===== src/rtl/cmd_stream_arbiter_pkg.sv =====
// Shared helpers for the command stream arbiter: grant index width and the
// round-robin search used to pick the next source.
package cmd_stream_arbiter_pkg;

  localparam int GRANT_W     = 2;
  localparam int MAX_SOURCES = 4;

  // Search upward from last+1 (wrapping at num) for the first requester.
  // Returns last unchanged when nobody requests.
  function automatic logic [GRANT_W-1:0] rr_pick(
    input logic [MAX_SOURCES-1:0] req,
    input logic [GRANT_W-1:0]     last,
    input int                     num
  );
    logic [GRANT_W-1:0] pick;
    logic               found;
    int                 idx;
    pick  = last;
    found = 1'b0;
    for (int i = 1; i <= MAX_SOURCES; i++) begin
      idx = (int'(last) + i) % num;
      if (!found && (i <= num) && req[idx[GRANT_W-1:0]]) begin
        pick  = idx[GRANT_W-1:0];
        found = 1'b1;
      end
    end
    return pick;
  endfunction

endpackage


===== src/rtl/axis_skid_buffer.sv =====
// Two-entry AXI-stream register slice. The head entry drives the output
// directly from flops; the spare entry absorbs one beat when the consumer
// stalls, so the producer side sees a ready that depends only on occupancy.
module axis_skid_buffer #(
  parameter int DATA_WIDTH = 16
) (
  input  logic                  aclk,
  input  logic                  reset,
  input  logic                  s_valid,
  output logic                  s_ready,
  input  logic [DATA_WIDTH-1:0] s_data,
  input  logic                  s_last,
  output logic                  m_valid,
  input  logic                  m_ready,
  output logic [DATA_WIDTH-1:0] m_data,
  output logic                  m_last
);

  localparam logic [1:0] SKID_DEPTH = 2'd2;

  logic [1:0]            count_q;
  logic [DATA_WIDTH-1:0] head_data_q;
  logic [DATA_WIDTH-1:0] spare_data_q;
  logic                  head_last_q;
  logic                  spare_last_q;
  logic                  push;
  logic                  pop;

  assign s_ready = (count_q != SKID_DEPTH);
  assign m_valid = (count_q != 2'd0);
  assign m_data  = head_data_q;
  assign m_last  = head_last_q;
  assign push    = s_valid && s_ready;
  assign pop     = m_valid && m_ready;

  // Refill the head from the spare (or the input) whenever it is empty or
  // being consumed; otherwise park an incoming beat in the spare entry.
  always_ff @(posedge aclk) begin
    if (reset) begin
      count_q     <= 2'd0;
      head_last_q <= 1'b0;
    end else begin
      if ((count_q == 2'd0) || pop) begin
        if (count_q == SKID_DEPTH) begin
          head_data_q <= spare_data_q;
          head_last_q <= spare_last_q;
        end else if (push) begin
          head_data_q <= s_data;
          head_last_q <= s_last;
        end else begin
          head_last_q <= 1'b0;
        end
      end else if (push) begin
        spare_data_q <= s_data;
        spare_last_q <= s_last;
      end
      count_q <= count_q + {1'b0, push} - {1'b0, pop};
    end
  end

endmodule


===== src/rtl/cmd_stream_arbiter.sv =====
// Packet-level round-robin arbiter merging several command streams into one
// registered stream. A source keeps the grant until its tlast beat has been
// accepted; a one-cycle release follows before the next arbitration.
module cmd_stream_arbiter
  import cmd_stream_arbiter_pkg::*;
#(
  parameter int CMD_STREAM_WIDTH = 16,
  parameter int NUM_SOURCES      = 2
) (
  input  logic                                  aclk,
  input  logic                                  reset,
  input  logic [NUM_SOURCES-1:0]                s_cmd_axis_tvalid,
  output logic [NUM_SOURCES-1:0]                s_cmd_axis_tready,
  input  logic [NUM_SOURCES-1:0]                s_cmd_axis_tlast,
  input  logic [NUM_SOURCES*CMD_STREAM_WIDTH-1:0] s_cmd_axis_tdata,
  output logic                                  m_cmd_axis_tvalid,
  input  logic                                  m_cmd_axis_tready,
  output logic                                  m_cmd_axis_tlast,
  output logic [CMD_STREAM_WIDTH-1:0]           m_cmd_axis_tdata,
  output logic [1:0]                            dbgGrant,
  output logic                                  dbgLocked
);

  typedef enum logic {
    IDLE   = 1'b0,
    LOCKED = 1'b1
  } arb_state_t;

  arb_state_t            state_q;
  arb_state_t            state_d;
  logic [GRANT_W-1:0]    grant_q;
  logic [GRANT_W-1:0]    last_grant_q;
  logic [GRANT_W-1:0]    pick;
  logic                  release_q;
  logic [MAX_SOURCES-1:0] req_pad;
  logic [CMD_STREAM_WIDTH-1:0] sel_data;
  logic                  sel_valid;
  logic                  sel_last;
  logic                  accept_en;
  logic                  buf_ready;
  logic                  push;
  logic                  last_accept;

  // Widen the request vector so the shared search helper sees a fixed width.
  always_comb begin
    req_pad = '0;
    req_pad[NUM_SOURCES-1:0] = s_cmd_axis_tvalid;
  end

  assign pick = rr_pick(req_pad, last_grant_q, NUM_SOURCES);

  // Route the granted source's beat toward the skid buffer.
  always_comb begin
    sel_data  = '0;
    sel_valid = 1'b0;
    sel_last  = 1'b0;
    for (int i = 0; i < NUM_SOURCES; i++) begin
      if (grant_q == GRANT_W'(i)) begin
        sel_data  = s_cmd_axis_tdata[i*CMD_STREAM_WIDTH +: CMD_STREAM_WIDTH];
        sel_valid = s_cmd_axis_tvalid[i];
        sel_last  = s_cmd_axis_tlast[i];
      end
    end
  end

  assign accept_en   = (state_q == LOCKED) && !release_q;
  assign push        = accept_en && sel_valid && buf_ready;
  assign last_accept = push && sel_last;

  // Only the granted source sees ready, and only while the lock is live and
  // the buffer has room; every term here comes from a flop.
  always_comb begin
    s_cmd_axis_tready = '0;
    for (int i = 0; i < NUM_SOURCES; i++) begin
      s_cmd_axis_tready[i] = accept_en && buf_ready && (grant_q == GRANT_W'(i));
    end
  end

  // State register.
  always_ff @(posedge aclk) begin
    if (reset) begin
      state_q <= IDLE;
    end else begin
      state_q <= state_d;
    end
  end

  // Lock on any request; unlock after the release cycle that follows tlast.
  always_comb begin
    state_d = state_q;
    unique case (state_q)
      IDLE:    if (|s_cmd_axis_tvalid) state_d = LOCKED;
      LOCKED:  if (release_q) state_d = IDLE;
      default: state_d = IDLE;
    endcase
  end

  // Grant bookkeeping: capture the winner in IDLE, remember it as the last
  // grant once its packet ends, and flag the release cycle.
  always_ff @(posedge aclk) begin
    if (reset) begin
      grant_q      <= '0;
      last_grant_q <= GRANT_W'(NUM_SOURCES - 1);
      release_q    <= 1'b0;
    end else begin
      if ((state_q == IDLE) && (|s_cmd_axis_tvalid)) begin
        grant_q <= pick;
      end
      if (last_accept) begin
        last_grant_q <= grant_q;
      end
      release_q <= last_accept;
    end
  end

  axis_skid_buffer #(
    .DATA_WIDTH(CMD_STREAM_WIDTH)
  ) u_skid (
    .aclk    (aclk),
    .reset   (reset),
    .s_valid (accept_en && sel_valid),
    .s_ready (buf_ready),
    .s_data  (sel_data),
    .s_last  (sel_last),
    .m_valid (m_cmd_axis_tvalid),
    .m_ready (m_cmd_axis_tready),
    .m_data  (m_cmd_axis_tdata),
    .m_last  (m_cmd_axis_tlast)
  );

  assign dbgGrant  = grant_q;
  assign dbgLocked = (state_q == LOCKED);

endmodule


===== config.mk =====
export PLATFORM = asap7
export DESIGN_NAME = cmd_stream_arbiter
export DESIGN_NICKNAME = d
export VERILOG_FILES = /design/src/rtl/cmd_stream_arbiter_pkg.sv /design/src/rtl/axis_skid_buffer.sv /design/src/rtl/cmd_stream_arbiter.sv
export SDC_FILE = /design/constraint.sdc
export NUM_CORES = 1
export LEC_CHECK = 0
export BUFFER_PORTS_ARGS = -buffer_cell BUFx2_ASAP7_75t_R
export CAP_MARGIN = 25
export CELL_PAD_IN_SITES_DETAIL_PLACEMENT = 0
export CELL_PAD_IN_SITES_GLOBAL_PLACEMENT = 1
export CORE_AREA = 1 1 9.8 10
export CORNER = WC
export CTS_BUF_LIST = BUFx4_ASAP7_75t_R
export DETAILED_ROUTE_END_ITERATION = 8
export DIE_AREA = 0 0 10.8 11
export PLACE_DENSITY = 0.84
export SLEW_MARGIN = 20
export SYNTH_ARGS = -nofsm -noshare
export SYNTH_HDL_FRONTEND = slang
export SYNTH_SLANG_ARGS = --single-unit

===== constraint.sdc =====
# times in ps, capacitances in fF
create_clock -name aclk -period 478 [get_ports aclk]
set_input_delay 47.8 -clock aclk [delete_from_list [all_inputs] [get_ports aclk]]
set_output_delay 47.8 -clock aclk [all_outputs]
set_load 2 [all_outputs]

==> flow_summary.ini, run 1 <==
[floorplan]
coreArea_um2 = 77.94
ios = 62
num_rows = 33
die_y_um = 11
die-area_um2 = 118.8
dieWidth_um = 10.80
start_util = 0.4044

[clocking]
postCtsSetupBuffers = 0
cts.htree.levels = 2
insertion_delay_ps = 81
cts.clk_slew.worst_paths_ps = 37
cts_tree = done
clock-root-buffer = BUFx4
cts.sinks = 41
cts_buffers = 5
clk_path_buf_depth = 2

[setup_path]
timing.rr.start = dbgGrant[1]$_SDFFE_PP0P_
r2r_cells = 5
crit_required_ps = 539
worst-endpoint-arrival_ps = 496
cp_slowest_stage_delay_ps = 90
crit_chain = BUFx3, AND3x2, AND2x2, OAI21x1, AO22x1
critPathLaunchType = flop
worstSetupPathType = reg -> reg
critical-path-slowest-cell = DFFHQNx1
r2r_slack_ps = 43
end_kind = flop
crit_fanout = 34
worstReg2RegEnd = u_skid.m_data[10]$_DFFE_PP_

[pwr]
peakVddDrop_mv = 1.872
powerDensity_nw_per_um2 = 6231
p_leak_nw = 436.4

[sta]
slew_headroom = 0.5523
tightest_slew_ps = 143.3
max_freq_mhz = 2301
layout_min_cycle_time_ps = 434.6
tns_ps = 0
clock_skew_ps = 4.603
slew_viol_final = 0
setup_viol = 0
period_share = 0.9091
holdWs_ps = 14.18
hold_violations = 0
rsz0062_at_grt = false

[yosys]
synth-seq-area-share = 0.3793
synth_top_area_frac = 0.3793
syn_nets = 301
ys_ff_latch = 41
ys_warn_count = 1
synth_most_common_cell = INVx1
async_flop_share = 0
ys_types = 25
yosys-top-cells-count = INVx1, DFFHQNx1, AO21x1, AND2x2
synth.top_cells.by_area = DFFHQNx1, AO21x1, AND2x2
ys.flop_type = DFFHQNx1
syn_inst = 262
synth_area_um2 = 31.52
yosysTopAreaCell = DFFHQNx1
syn_area_per_cell_um2 = 0.1203

[place]
placedInstanceArea_um2 = 36.64
portBuffers = 61
dpl.cell_count = 376
place_congestion = 0.5659
place_hpwl_um = 489.3

[route]
drt_wl_total_um = 652
drt_iter0_markers = 43
dr_total_vias = 2474
drcViolationCount = 0
antenna_left = 0
vias_per_cell = 6.426
drt-wirelength-per-cell_um = 1.694
firstDrtPassIters = 2

[final_layout]
diodes = 0
finalNonFillerCells = 385
finalInstanceArea_um2 = 37.46
area_growth_pct = 18.82
final_nets = 357
utilization = 0.4805
drive_above_1_share = 0.4169

[global_routing]
grt_max_degree = 35
track_usage = 0.06836
grt_pass1_vias = 2365
grt_pass1_wl_mm = 1.039
grt_overflow = 0

[outcome]
outcome = completed

[min_path]
hold_end = u_skid.count_q[1]$_SDFF_PP0_
hold_path.class = in -> reg
hold_depth = 3
min-delay-start = m_cmd_axis_tready

[job]
cap_viol_max_count = 0
==> logic make-up (layout without fill, tap and decap cells) <==
group                  count (synthesis)  count (layout)  share of synthesized area
AND/OR/NAND/NOR                       72              72                     0.2239
buffers and inverters                 66             123                     0.1235
flip-flops                            41              41                     0.3793
XOR/XNOR                               1               1                   0.005088
AO/OA/AOI/OAI                         82              82                     0.2683
==> layer usage <==
layer	track usage	part of all wire	wire length, um
M2	0.1478	0.39	254
M3	0.1304	0.46	301
M4	0.02662	0.084	55
M7	0	0	0
M5	0.03114	0.063	41
M6	0	0	0
==> what timing repair did <==
item                       CTS  global route
setup endpoints to repair    0            10
gates resized for setup      0             1
hold endpoints to repair     0             1
hold buffers                 0             1
==> area by class of cell <==
class                   instances  area (um2)
clock buffers                   5      0.5103
inverters                      43       1.895
clock inverters                 3      0.2187
well taps                      66       1.925
multi-input cells             155       15.69
repair buffers                 72       5.263
fillers                       451       40.49
flip-flops and latches         41       11.96
==> flip-flops by register name, summed over array words and instances (netlist names), 2 cells and up <==
register	flops
u_skid.count_q	2
dbgGrant	2
u_skid.m_data	16
u_skid.spare_data_q	16
==> stage by stage <==
step	total power, mW	setup WS, ps
floorplan	0.1732	88.73
global placement	0.1931	29.66
detailed placement	0.1936	23.08
CTS	0.2345	21.02
global route	0.2416	25.84
finish	0.2334	43.43
==> where the power goes <==
group	switching, mW	internal (mW)
combinational	0.0351	0.0379
sequential	0.00509	0.111
clock	0.0268	0.0168
total	0.0670	0.166
==> how the worst max path moves through the flow <==
stage	from	endpoint	slack, ps	cells after the start
after floorplan	dbgGrant[1]$_SDFFE_PP0P_	u_skid.spare_last_q$_DFFE_PP_	89	8
after global placement	dbgGrant[1]$_SDFFE_PP0P_	u_skid.m_data[9]$_DFFE_PP_	30	5
after detailed placement	dbgGrant[1]$_SDFFE_PP0P_	u_skid.m_data[10]$_DFFE_PP_	23	5
after CTS	dbgGrant[1]$_SDFFE_PP0P_	u_skid.m_data[8]$_DFFE_PP_	21	5
after global routing	dbgGrant[0]$_SDFFE_PP0P_	u_skid.m_data[5]$_DFFE_PP_	26	6
final	dbgGrant[1]$_SDFFE_PP0P_	u_skid.m_data[10]$_DFFE_PP_	43	5
==> cells in the final DEF, fill, tap and decap left out, drive strengths merged <==
| master | instances |
|---|---|
| AND2 | 28 |
| AND3 | 4 |
| AND4 | 17 |
| AND5 | 13 |
| AO21 | 52 |
| AO22 | 16 |
| AO32 | 4 |
| AOI21 | 1 |
| BUF | 77 |
| DFFHQN | 41 |
| INV | 46 |
| NAND2 | 6 |
| NOR2 | 2 |
| OA21 | 3 |
| OA211 | 3 |
| OAI21 | 3 |
| OR3 | 1 |
| OR4 | 1 |
| XNOR2 | 1 |
==> critical path: cells and delay by family, from the launching register on <==
kind / cells / cell delay (ps)
AOI/OAI and AO/OA: 2 / 131
buffers and inverters: 1 / 71
DFF: 1 / 90
and+or+nand+nor: 2 / 118
No activity file was read; power rests on OpenSTA's default activity.
==> run 2, diff against run 1 <==
--- a/config.mk
+++ b/config.mk
@@ -14,6 +14,7 @@
 export CTS_BUF_LIST = BUFx4_ASAP7_75t_R
 export DETAILED_ROUTE_END_ITERATION = 8
 export DIE_AREA = 0 0 10.8 11
+export MAX_ROUTING_LAYER = M5
 export PLACE_DENSITY = 0.84
 export SLEW_MARGIN = 20
 export SYNTH_ARGS = -nofsm -noshare
==> run 2 against run 1 <==
Design area unchanged. Register-to-register slack about the same. Flip-flop and latch count unchanged. Utilization unchanged. Die area did not move. Cell count is the same. Sequential power about the same. Via count increased by 0.44%. Critical endpoint is now u_skid.m_data[8]$_DFFE_PP_. Highest routed layer unchanged.
==> flow_summary.ini, run 2 (same netlist as run 1, synthesis figures left out) <==
[sta]
period_share = 0.9094
slew_headroom = 0.5490
setup_slack_ps = 43.31
clock_skew_ps = 4.343
tightest_slew_ps = 144.3
layout_min_cycle_time_ps = 434.7
slew_viol_final = 0
tns_ps = 0
max_freq_mhz = 2300
rsz0062_at_grt = false
hold_violations = 0
setup_viol = 0

[route]
vias_per_cell = 6.455
drt_wl_total_um = 653
m3_length_um = 299
antenna_left = 0
wl_m4_um = 51
drt-wirelength-per-cell_um = 1.696
drt-m2-wl_um = 263
dr_total_vias = 2485
drcViolationCount = 0
drt_iter0_markers = 40
firstDrtPassIters = 3

[floorplan]
ios = 62
die_y_um = 11
dieWidth_um = 10.80
die-area_um2 = 118.8
coreArea_um2 = 77.94
num_rows = 33
start_util = 0.4044

[place]
place_hpwl_um = 487.3
portBuffers = 61
placedInstanceArea_um2 = 36.64
place_congestion = 0.5931
dpl_worst_slack_ps = 22.53

[clocking]
cts.sinks = 41
cts.clk_slew.worst_paths_ps = 37
clk_path_buf_depth = 2
cts.htree.levels = 2
cts_tree = done
clock-root-buffer = BUFx4
insertion_delay_ps = 82
cts_buffers = 5
postCtsSetupBuffers = 0

[min_path]
hold_end = u_skid.count_q[1]$_SDFF_PP0_
hold_depth = 3
hold_path.class = in -> reg
min-delay-start = m_cmd_axis_tready

[setup_path]
end_kind = flop
timing.rr.start = dbgGrant[1]$_SDFFE_PP0P_
crit_fanout = 34
crit_required_ps = 540
critPathLaunchType = flop
r2r_slack_ps = 43
worst-endpoint-arrival_ps = 497
worstReg2RegEnd = u_skid.m_data[8]$_DFFE_PP_
worstSetupPathType = reg -> reg
r2r_cells = 5

[global_routing]
grt_pass1_wl_mm = 1.057
track_usage = 0.09011
grt_overflow = 0
grt_pass1_vias = 2434
grt_max_degree = 35

[final_layout]
finalInstanceArea_um2 = 37.46
mostFrequentLayoutCells = BUFx2, INVx1, DFFHQNx1
num-fill-cells = 420
drive_above_1_share = 0.4169
multi_input_area_um2 = 15.69
layout.area.seq_um2 = 11.96
mostFrequentLayoutCell = BUFx2
area_growth_pct = 18.82
diodes = 0
final_nets = 357

[pwr]
p_total_mw = 0.2340
p_leak_nw = 436.4
peakVddDrop_mv = 1.825
powerDensity_nw_per_um2 = 6249

[outcome]
outcome = completed

[job]
cap_viol_max_count = 0
[run 2: cell counts in the layout (fill, tap and decap cells not counted)]
No cell type changed its count.
[run 2: repair_timing]
item | 4_1_cts | 5_1_grt
hold endpoints to repair | 1 | 0
endpoints found under the setup margin | 0 | 14
resized for setup | 0 | 1
hold buffers | 1 | 0
[run 2: critical path: stages (launching register included)]
cell      delay [ps]
DFFHQNx1          90
BUFx3             70
AND3x2            69
AND2x2            50
OAI21x1           68
AO22x1            63
[run 2: how the worst max path moves through the flow]
stage | from | end | slack [ps] | depth (start not counted)
2_1_floorplan | dbgGrant[1]$_SDFFE_PP0P_ | u_skid.spare_last_q$_DFFE_PP_ | 89 | 8
3_3_place_gp | dbgGrant[1]$_SDFFE_PP0P_ | u_skid.m_data[9]$_DFFE_PP_ | 29 | 5
3_5_place_dp | dbgGrant[1]$_SDFFE_PP0P_ | u_skid.m_data[5]$_DFFE_PP_ | 23 | 5
4_1_cts | dbgGrant[1]$_SDFFE_PP0P_ | u_skid.m_data[8]$_DFFE_PP_ | 20 | 5
5_1_grt | dbgGrant[1]$_SDFFE_PP0P_ | u_skid.m_data[5]$_DFFE_PP_ | 25 | 5
6_report | dbgGrant[1]$_SDFFE_PP0P_ | u_skid.m_data[8]$_DFFE_PP_ | 43 | 5
[run 2: area by class of cell]
class                   instances  area share
flip-flops and latches         41      0.3192
clock buffers                   5     0.01362
clock inverters                 3    0.005839
well taps                      66     0.05138
repair buffers                 72      0.1405
inverters                      43     0.05060
multi-input cells             155      0.4188
[run 2: power breakdown]
group / switching, mW / total, mW / internal, mW
Clock: 0.0275 / 0.0443 / 0.0168
Combinational: 0.0352 / 0.0734 / 0.0379
Sequential: 0.00502 / 0.116 / 0.111
Total: 0.0676 / 0.234 / 0.166
[run 2: routing by layer]
| metal | global-route usage | share of wire | up-vias |
|---|---|---|---|
| M1 | - | - | 1020 |
| M2 | 0.1562 | 0.40 | 1276 |
| M3 | 0.1322 | 0.46 | 141 |
| M4 | 0.01996 | 0.078 | 48 |
| M5 | 0.03114 | 0.060 | 0 |
| M6 | - | 0 | 0 |
| M7 | - | 0 | - |
[run 2: metrics by stage]
stage / utilization / instances / hold WS (ps)
floorplan: - / 262 / 56.57
global placement: 0.4701 / 376 / 92.82
detailed placement: 0.4701 / 376 / 91.96
CTS: 0.4804 / 385 / 12.18
global route: 0.4805 / 385 / 11.08
finish: 0.4805 / 385 / 12.94
==> run 3, diff against run 2 <==
--- a/config.mk
+++ b/config.mk
@@ -9,11 +9,11 @@
 export CAP_MARGIN = 25
 export CELL_PAD_IN_SITES_DETAIL_PLACEMENT = 0
 export CELL_PAD_IN_SITES_GLOBAL_PLACEMENT = 1
-export CORE_AREA = 1 1 9.8 10
+export CORE_AREA = 1 1 9.4 10.4
 export CORNER = WC
 export CTS_BUF_LIST = BUFx4_ASAP7_75t_R
 export DETAILED_ROUTE_END_ITERATION = 8
-export DIE_AREA = 0 0 10.8 11
+export DIE_AREA = 0 0 10.4 11.4
 export MAX_ROUTING_LAYER = M5
 export PLACE_DENSITY = 0.84
 export SLEW_MARGIN = 20
==> run 3 against run 2 <==
Design area down 0.35%. Critical path type unchanged. Wire length up 1.7%. Worst setup slack worse by 12 ps. Register-to-register slack worse by 12 ps. Clock power down 2%. Die area down 0.20%. Combinational power down 0.5%. Utilization up 0.52 points. Global-route usage up 0.20 points. Critical endpoint is now u_skid.spare_data_q[11]$_DFFE_PP_. Clock skew up 0.98 ps.
==> flow_summary.ini, run 3 (same netlist as run 1, synthesis figures left out) <==
[setup_path]
crit_family = simple AND/OR/NAND/NOR gates
worst-path-buf-inv = 1
crit_chain = AND2x4, OA211x2, AND3x1, BUFx2, AND4x1, AO21x2
worst-endpoint-arrival_ps = 508
worstSetupPathType = reg -> reg
crit_fanout = 12
end_kind = flop
cp_slowest_stage_delay_ps = 104
critPathLaunchType = flop
critical-path-slowest-cell = DFFHQNx1
crit_required_ps = 540

[clocking]
clock-root-buffer = BUFx4
postCtsSetupBuffers = 0
cts_buffers = 5
insertion_delay_ps = 82
cts.sinks = 41
cts.htree.levels = 2
cts_tree = done
cts.clk_slew.worst_paths_ps = 37
clk_path_buf_depth = 2

[sta]
slew_headroom = 0.5042
rsz0062_at_grt = false
setup_slack_ps = 31.60
setup_viol = 0
hold_violations = 0
max_freq_mhz = 2240
period_share = 0.9339
holdWs_ps = 14.73
slew_viol_final = 0
clock_skew_ps = 5.322
layout_min_cycle_time_ps = 446.4
tightest_slew_ps = 158.6
tns_ps = 0

[route]
vias_per_cell = 6.281
drt_wl_total_um = 664
drcViolationCount = 0
drt-wirelength-per-cell_um = 1.725
dr_total_vias = 2418
drt_iter0_markers = 78
firstDrtPassIters = 3
antenna_left = 0

[pwr]
powerDensity_nw_per_um2 = 6232
peakVddDrop_mv = 1.608
p_total_mw = 0.2326
p_leak_nw = 431.9

[final_layout]
finalNonFillerCells = 385
final_nets = 355
utilization = 0.4858
mostFrequentLayoutCells = BUFx2, INVx1, DFFHQNx1
finalInstanceArea_um2 = 37.32
drive_above_1_share = 0.4101
mostFrequentLayoutCell = BUFx2
area_growth_pct = 18.41
diodes = 0

[place]
dpl.cell_count = 376
place_congestion = 0.5536
dpl_worst_slack_ps = 36.06
placedInstanceArea_um2 = 36.54
place_hpwl_um = 495
portBuffers = 61

[floorplan]
die-area_um2 = 118.6
dieWidth_um = 10.40
start_util = 0.4102
num_rows = 34
coreArea_um2 = 76.84
die_y_um = 11.40
ios = 62

[min_path]
hold_path.class = in -> reg

[global_routing]
grt_overflow = 0
grt_pass1_vias = 2382
grt_pass1_wl_mm = 1.101
track_usage = 0.09206
grt_max_degree = 32

[job]
cap_viol_max_count = 0

[outcome]
outcome = completed
run 3: final cells by class:
class	instances	area (um2)
multi-input combinational	155	15.67
tap	68	1.983
inverter	43	1.895
timing repair buffer	70	5.103
sequential	41	11.96
fill	442	39.51
clock inverter	3	0.2041
clock buffer	5	0.5103
run 3: worst register-to-register path: stages, from the launching register on:
cell and delay (ps):
DFFHQNx1 104, AND2x4 39, OA211x2 51, AND3x1 79
BUFx2 72, AND4x1 55, AO21x2 26
run 3: path summary, 6_finish.rpt:
check | startpoint | to | slack (ps) | cells after the start
worst max-delay path | dbgGrant[1]$_SDFFE_PP0P_ | u_skid.spare_data_q[11]$_DFFE_PP_ | 32 | 6
worst min-delay path | m_cmd_axis_tready | u_skid.count_q[1]$_SDFF_PP0_ | 15 | 3
worst min register to register | u_skid.spare_last_q$_DFFE_PP_ | u_skid.spare_last_q$_DFFE_PP_ | 95 | 2
worst max register to register | dbgGrant[1]$_SDFFE_PP0P_ | u_skid.spare_data_q[11]$_DFFE_PP_ | 32 | 6
run 3: repair_timing:
| action | CTS | global route |
|---|---|---|
| gates resized for setup | 0 | 0 |
| hold buffers | 0 | 1 |
| endpoints found under the hold margin | 0 | 1 |
run 3: layer usage:
metal	GRT usage	wire length (um)	vias up
M1	-	-	1016
M2	0.1539	260	1232
M3	0.1420	318	127
M4	0.02255	51	43
M5	0.02610	34	0
M6	-	0	0
M7	-	0	-
run 3: report_power, final:
part / switching [mW] / internal (mW)
clock network: 0.0268 / 0.0165
logic: 0.0350 / 0.0377
registers: 0.00490 / 0.111
